File: config.mk
export PLATFORM = asap7
export DESIGN_NAME = direction_input_ctrl
export DESIGN_NICKNAME = d
export VERILOG_FILES = /design/src/rtl/direction_input_ctrl.sv
export SDC_FILE = /design/constraint.sdc
export NUM_CORES = 1
export LEC_CHECK = 0
export BUFFER_PORTS_ARGS = -buffer_cell BUFx2_ASAP7_75t_R
export CORE_MARGIN = 1
export CORE_UTILIZATION = 58
export CORNER = TC
export CTS_CLUSTER_DIAMETER = 5
export DETAILED_ROUTE_END_ITERATION = 8
export GPL_TIMING_DRIVEN = 0
export PLACE_DENSITY = 0.87
export SLEW_MARGIN = 20
export SYNTH_ARGS = -nofsm -noshare
export SYNTH_HDL_FRONTEND = slang
export SYNTH_SLANG_ARGS = --single-unit
File: constraint.sdc
# times in ps, capacitances in fF
create_clock -name clk -period 295 [get_ports clk]
set_input_delay 29.5 -clock clk [delete_from_list [all_inputs] [get_ports clk]]
set_output_delay 29.5 -clock clk [all_outputs]
set_load 1 [all_outputs]
File: src/rtl/direction_input_ctrl.sv
// Button front end for the 2048 core: synchronizes and debounces four buttons,
// rejects chords, and issues one one-hot direction command per press.
module direction_input_ctrl #(
   parameter int DEBOUNCE_CYCLES = 1000
) (
   input  logic        clk,
   input  logic        rst,
   input  logic        btn_up,
   input  logic        btn_down,
   input  logic        btn_left,
   input  logic        btn_right,
   input  logic [1:0]  game_state,
   input  logic        ready,
   output logic [3:0]  direction,
   output logic [15:0] move_count
);
   // state        | meaning
   // IDLE         | waiting for a single button
   // DEBOUNCE     | single button seen, counting stable samples
   // ISSUE        | command presented, waiting for ready or withdraw
   // WAIT_RELEASE | waiting for all buttons stably released

   localparam int CW = $clog2(DEBOUNCE_CYCLES + 1);
   localparam logic [CW-1:0] CNT_LAST = CW'(DEBOUNCE_CYCLES - 1);
   localparam logic [1:0] GS_PLAYING = 2'b01;

   typedef enum logic [1:0] {
      IDLE         = 2'd0,
      DEBOUNCE     = 2'd1,
      ISSUE        = 2'd2,
      WAIT_RELEASE = 2'd3
   } state_t;

   state_t        state_q, state_d;
   logic [3:0]    sync1_q, sync1_d;
   logic [3:0]    sync2_q;
   logic [CW-1:0] cnt_q, cnt_d;
   logic [3:0]    cap_q, cap_d;
   logic [3:0]    direction_q, direction_d;
   logic [15:0]   move_count_q, move_count_d;
   logic [3:0]    sync_btn;
   logic          one_hot;

   assign sync1_d  = {btn_right, btn_left, btn_down, btn_up};
   assign sync_btn = sync2_q;
   assign one_hot  = (sync_btn != 4'd0) && ((sync_btn & (sync_btn - 4'd1)) == 4'd0);

   always_comb begin
      state_d      = state_q;
      cnt_d        = cnt_q;
      cap_d        = cap_q;
      move_count_d = move_count_q;
      unique case (state_q)
         IDLE: begin
            if (one_hot) begin
               cap_d   = sync_btn;
               cnt_d   = CW'(1);
               state_d = DEBOUNCE;
            end else if (sync_btn != 4'd0) begin
               cnt_d   = '0;
               state_d = WAIT_RELEASE;
            end
         end
         DEBOUNCE: begin
            if (sync_btn != cap_q) begin
               cnt_d   = '0;
               state_d = IDLE;
            end else if (cnt_q == CNT_LAST) begin
               // Clear so the release window always spans a full debounce period
               cnt_d   = '0;
               state_d = (game_state == GS_PLAYING) ? ISSUE : WAIT_RELEASE;
            end else begin
               cnt_d = cnt_q + CW'(1);
            end
         end
         ISSUE: begin
            if (game_state != GS_PLAYING) begin
               state_d = WAIT_RELEASE;
            end else if (ready && (direction_q != 4'd0)) begin
               if (move_count_q != 16'hFFFF) move_count_d = move_count_q + 16'd1;
               state_d = WAIT_RELEASE;
            end
         end
         WAIT_RELEASE: begin
            if (sync_btn != 4'd0) begin
               cnt_d = '0;
            end else if (cnt_q == CNT_LAST) begin
               cnt_d   = '0;
               state_d = IDLE;
            end else begin
               cnt_d = cnt_q + CW'(1);
            end
         end
         default: state_d = IDLE;
      endcase
      direction_d = (state_d == ISSUE) ? cap_d : 4'd0;
   end

   always_ff @(posedge clk) begin
      if (rst) begin
         state_q      <= IDLE;
         sync1_q      <= '0;
         sync2_q      <= '0;
         cnt_q        <= '0;
         cap_q        <= '0;
         direction_q  <= '0;
         move_count_q <= '0;
      end else begin
         state_q      <= state_d;
         sync1_q      <= sync1_d;
         sync2_q      <= sync1_q;
         cnt_q        <= cnt_d;
         cap_q        <= cap_d;
         direction_q  <= direction_d;
         move_count_q <= move_count_d;
      end
   end

   assign direction  = direction_q;
   assign move_count = move_count_q;

endmodule

==> implementation parameters <==
Parameter                              Value

Run status
  Status    completed

Finish
  Register area    12.83 um2
  Antenna Diode Count    0
  Multi-input gate area    17.85 um2
  Net total in the final layout    313
  Number of fill cells in the layout    286
  Layout cell share with drive strength beyond 1    38.69%
  Post-Layout Cell Count    359
  Layout Cell Area excl Fill    38.32 um2
  Layout overhead on the synthesized area    15.01%
  Final core area utilization    70.02%

Worst setup path
  Kind of capture point of the worst setup path    flip-flop
  Delay contributed by the slowest stage of the critical path    68 ps
  Critical path class    reg -> reg
  Cell with the biggest individual delay on the critical path    DFFHQNx1_ASAP7_75t_R
  Cell type with the highest occurrence count on the critical path    OR4x2_ASAP7_75t_R
  Worst endpoint required time    339 ps
  CP max FO    6
  Critical Path Start Type    flip-flop
  Arrival time at the worst endpoint    334 ps
  Cell family with the largest share of critical-path delay    simple AND/OR/NAND/NOR gates
  Ordered cell list for the critical path    OR4x2 -> OR4x1 -> OR4x2 -> NAND2x1 -> AND3x2
  CP bufs+invs    0

Yosys
  Cell type with the largest total area after synthesis    DFFHQNx1_ASAP7_75t_R
  List of most frequent post-synthesis cells    DFFHQNx1_ASAP7_75t_R, INVx1_ASAP7_75t_R, NAND2x1_ASAP7_75t_R
  Share of Yosys cell area claimed by the top area cell type    38.51%
  Area contributors post-synth    DFFHQNx1_ASAP7_75t_R, NAND2x1_ASAP7_75t_R, AND3x1_ASAP7_75t_R
  Gate Count Post-Synth    259
  Nets in the synthesized netlist    268
  Ys flop type    DFFHQNx1_ASAP7_75t_R
  Cell Area, Synth    33.32 um2
  Average size of a mapped cell    0.1286 um2
  Dominant cell by count in the synthesized netlist    DFFHQNx1_ASAP7_75t_R
  Async S/R FF share, synth    0%
  Number of warning messages in the yosys log    1
  Number of different library cells in the post-synthesis netlist    39
  Sequential share of the synthesized area    38.51%
  Register bit count reported by yosys    44

Placement
  Count of input and output buffers    28
  Final HPWL DP    402.3 um
  Gp weighted congestion    0.5330
  Number of placed instances, taps included    341
  Total cell area at the placement stage    36.93 um2
  Post-placement worst setup slack    -7.986 ps

STA
  Unrepaired setup endpoints after global routing    false
  Number of pins exceeding their max-slew limit in the final report    0
  Remaining max-slew budget at the tightest pin    79.61%
  Setup violation total in the final timing report    0
  Final-layout setup total negative slack    0 ps
  Highest clock rate    3.447 GHz
  Period Utilization, post-route    98.34%
  Final worst clock skew    5.668 ps
  Measured slew at the worst slew-check pin    65.26 ps
  Hold WS    14.19 ps
  Smallest setup slack after layout    4.889 ps
  Min cycle time layout    290.1 ps
  Fin. Hold Viols    0

Floorplan
  Die height    9.578 um
  Placement row count    27
  Die Wd    9.578 um
  Area enclosed by the die boundary    91.74 um2
  Core footprint    54.72 um2
  Effective utilization at floorplan    60.88%
  I/O pin total    29

Routing
  Detailed-route via count    2320
  Average vias per placed instance    6.462
  Detailed Routing Iterations Pass 1    3
  Per-cell routed wire length    1.518 um
  Detailed-route DRC error count    0
  Number of DRC markers after the initial detailed-route iteration    45
  Post-detailed-routing wire length    545 um
  DRT antenna net count    0

Clock tree
  Buffer levels on the longest clock path    2
  CTS sink cnt    44
  Inserted Clock Buffers    5
  Clock tree from TritonCTS    built
  Post_cts resized    0
  H-tree level count    2
  Clock tree root driver cell    BUFx2_ASAP7_75t_R
  Clock insertion delay at the later pin of the skew report    56 ps
  CTS clock-pin slew for the worst setup and hold paths    40 ps

Global routing
  Grt ovf    0
  Global-route wire length before repair    906 um
  Via count of the first global-routing pass    2184
  Pin count of the biggest net entering global routing    13
  Combined global-route utilization of all metal layers    7.662%

Power and ir drop
  IR drop worst, VDD    2.039 mV
  Leak    34.47 nW
  Sequential power share    54.5%
  PnR Total Power    345.3 uW
  Internal power consumption    250.2 uW
  Comb power frac    21.0%
  Power density over the cells    9011 nW/um2
  Switch share    27.54%
  Clock Power Share    24.5%
  Switching power    95.08 uW

Worst hold path
  Type of the tightest min-delay check    in -> reg

Job
  Number of max-cap violations    0
[cells in the final DEF (no fill, tap or decap), types with 3 or more instances in the layout]
cell type / instances
AND2x2_ASAP7_75t_R: 14
AND3x1_ASAP7_75t_R: 17
AND3x2_ASAP7_75t_R: 6
AND4x1_ASAP7_75t_R: 10
AND5x1_ASAP7_75t_R: 3
AO21x1_ASAP7_75t_R: 10
AOI21x1_ASAP7_75t_R: 3
BUFx2_ASAP7_75t_R: 48
BUFx3_ASAP7_75t_R: 6
DFFHQNx1_ASAP7_75t_R: 44
INVx1_ASAP7_75t_R: 33
NAND2x1_ASAP7_75t_R: 19
NOR2x1_ASAP7_75t_R: 12
NOR3x1_ASAP7_75t_R: 3
OA211x2_ASAP7_75t_R: 6
OA21x2_ASAP7_75t_R: 4
OAI21x1_ASAP7_75t_R: 5
OR2x2_ASAP7_75t_R: 9
OR3x1_ASAP7_75t_R: 11
OR4x1_ASAP7_75t_R: 6
OR4x2_ASAP7_75t_R: 4
OR5x1_ASAP7_75t_R: 4
XNOR2x2_ASAP7_75t_R: 4
XOR2x2_ASAP7_75t_R: 4
[per-layer routing]
metal	global-route usage (%)	up-vias	routed length, um
M1	-	972	-
M2	16.69	1221	221
M3	15.16	105	265
M4	3.148	22	44
M5	2.382	0	14
M6	0	0	0
M7	0	-	0
[path summary, 6_finish.rpt]
| path | slack [ps] | start | end | cells after the start |
|---|---|---|---|---|
| worst max-delay path | 5 | move_count[1] | move_count[10] | 5 |
| worst min-delay path | 14 | rst | cnt_q[1] | 3 |
| worst max register to register | 5 | move_count[1] | move_count[10] | 5 |
| worst min register to register | 49 | sync1_q[2] | sync2_q[2] | 1 |
[worst reg2reg max path: cells and delay by family, from the launching register on]
family | cells | stage delay [ps]
AND/OR/NAND/NOR | 5 | 211
flip-flops | 1 | 68
[repair_timing]
item	CTS	global route
setup buffers	1	1
hold buffers	4	4
endpoints found under the setup margin	8	2
pin swaps	0	0
hold endpoints to repair	4	4
[power groups by stage]
stage	clock network, mW	logic [mW]	registers (mW)
after global placement	0	0.0699	0.196
after CTS	0.0847	0.0717	0.188
after floorplan	0	0.0627	0.196
after detailed placement	0	0.0707	0.196
after global routing	0.0900	0.0756	0.188
final	0.0844	0.0726	0.188
[layout make-up]
cell class,count,share of cell area [%]
plain buffers,12,2.930
clock buffers,8,1.636
inverters,34,3.957
multi-input cells,169,46.58
flip-flops and latches,44,33.49
well taps,54,4.110
repair buffers,38,7.306
[kinds of logic after synthesis]
family	Yosys count	synth area share, %
flops	44	38.51
simple gates	122	35.27
xor+xnor	9	4.376
fa+ha+maj	2	0.7877
compound gates	36	13.13
buf+inv	46	7.921
[flip-flops by register name, indices dropped and copies added, names as in the netlist]
name and cells:
cnt_q 10, sync2_q 4, direction 4, cap_q 4, sync1_q 4, move_count 16
state_q 2
Note: power is estimated with default switching activity, not from simulation.
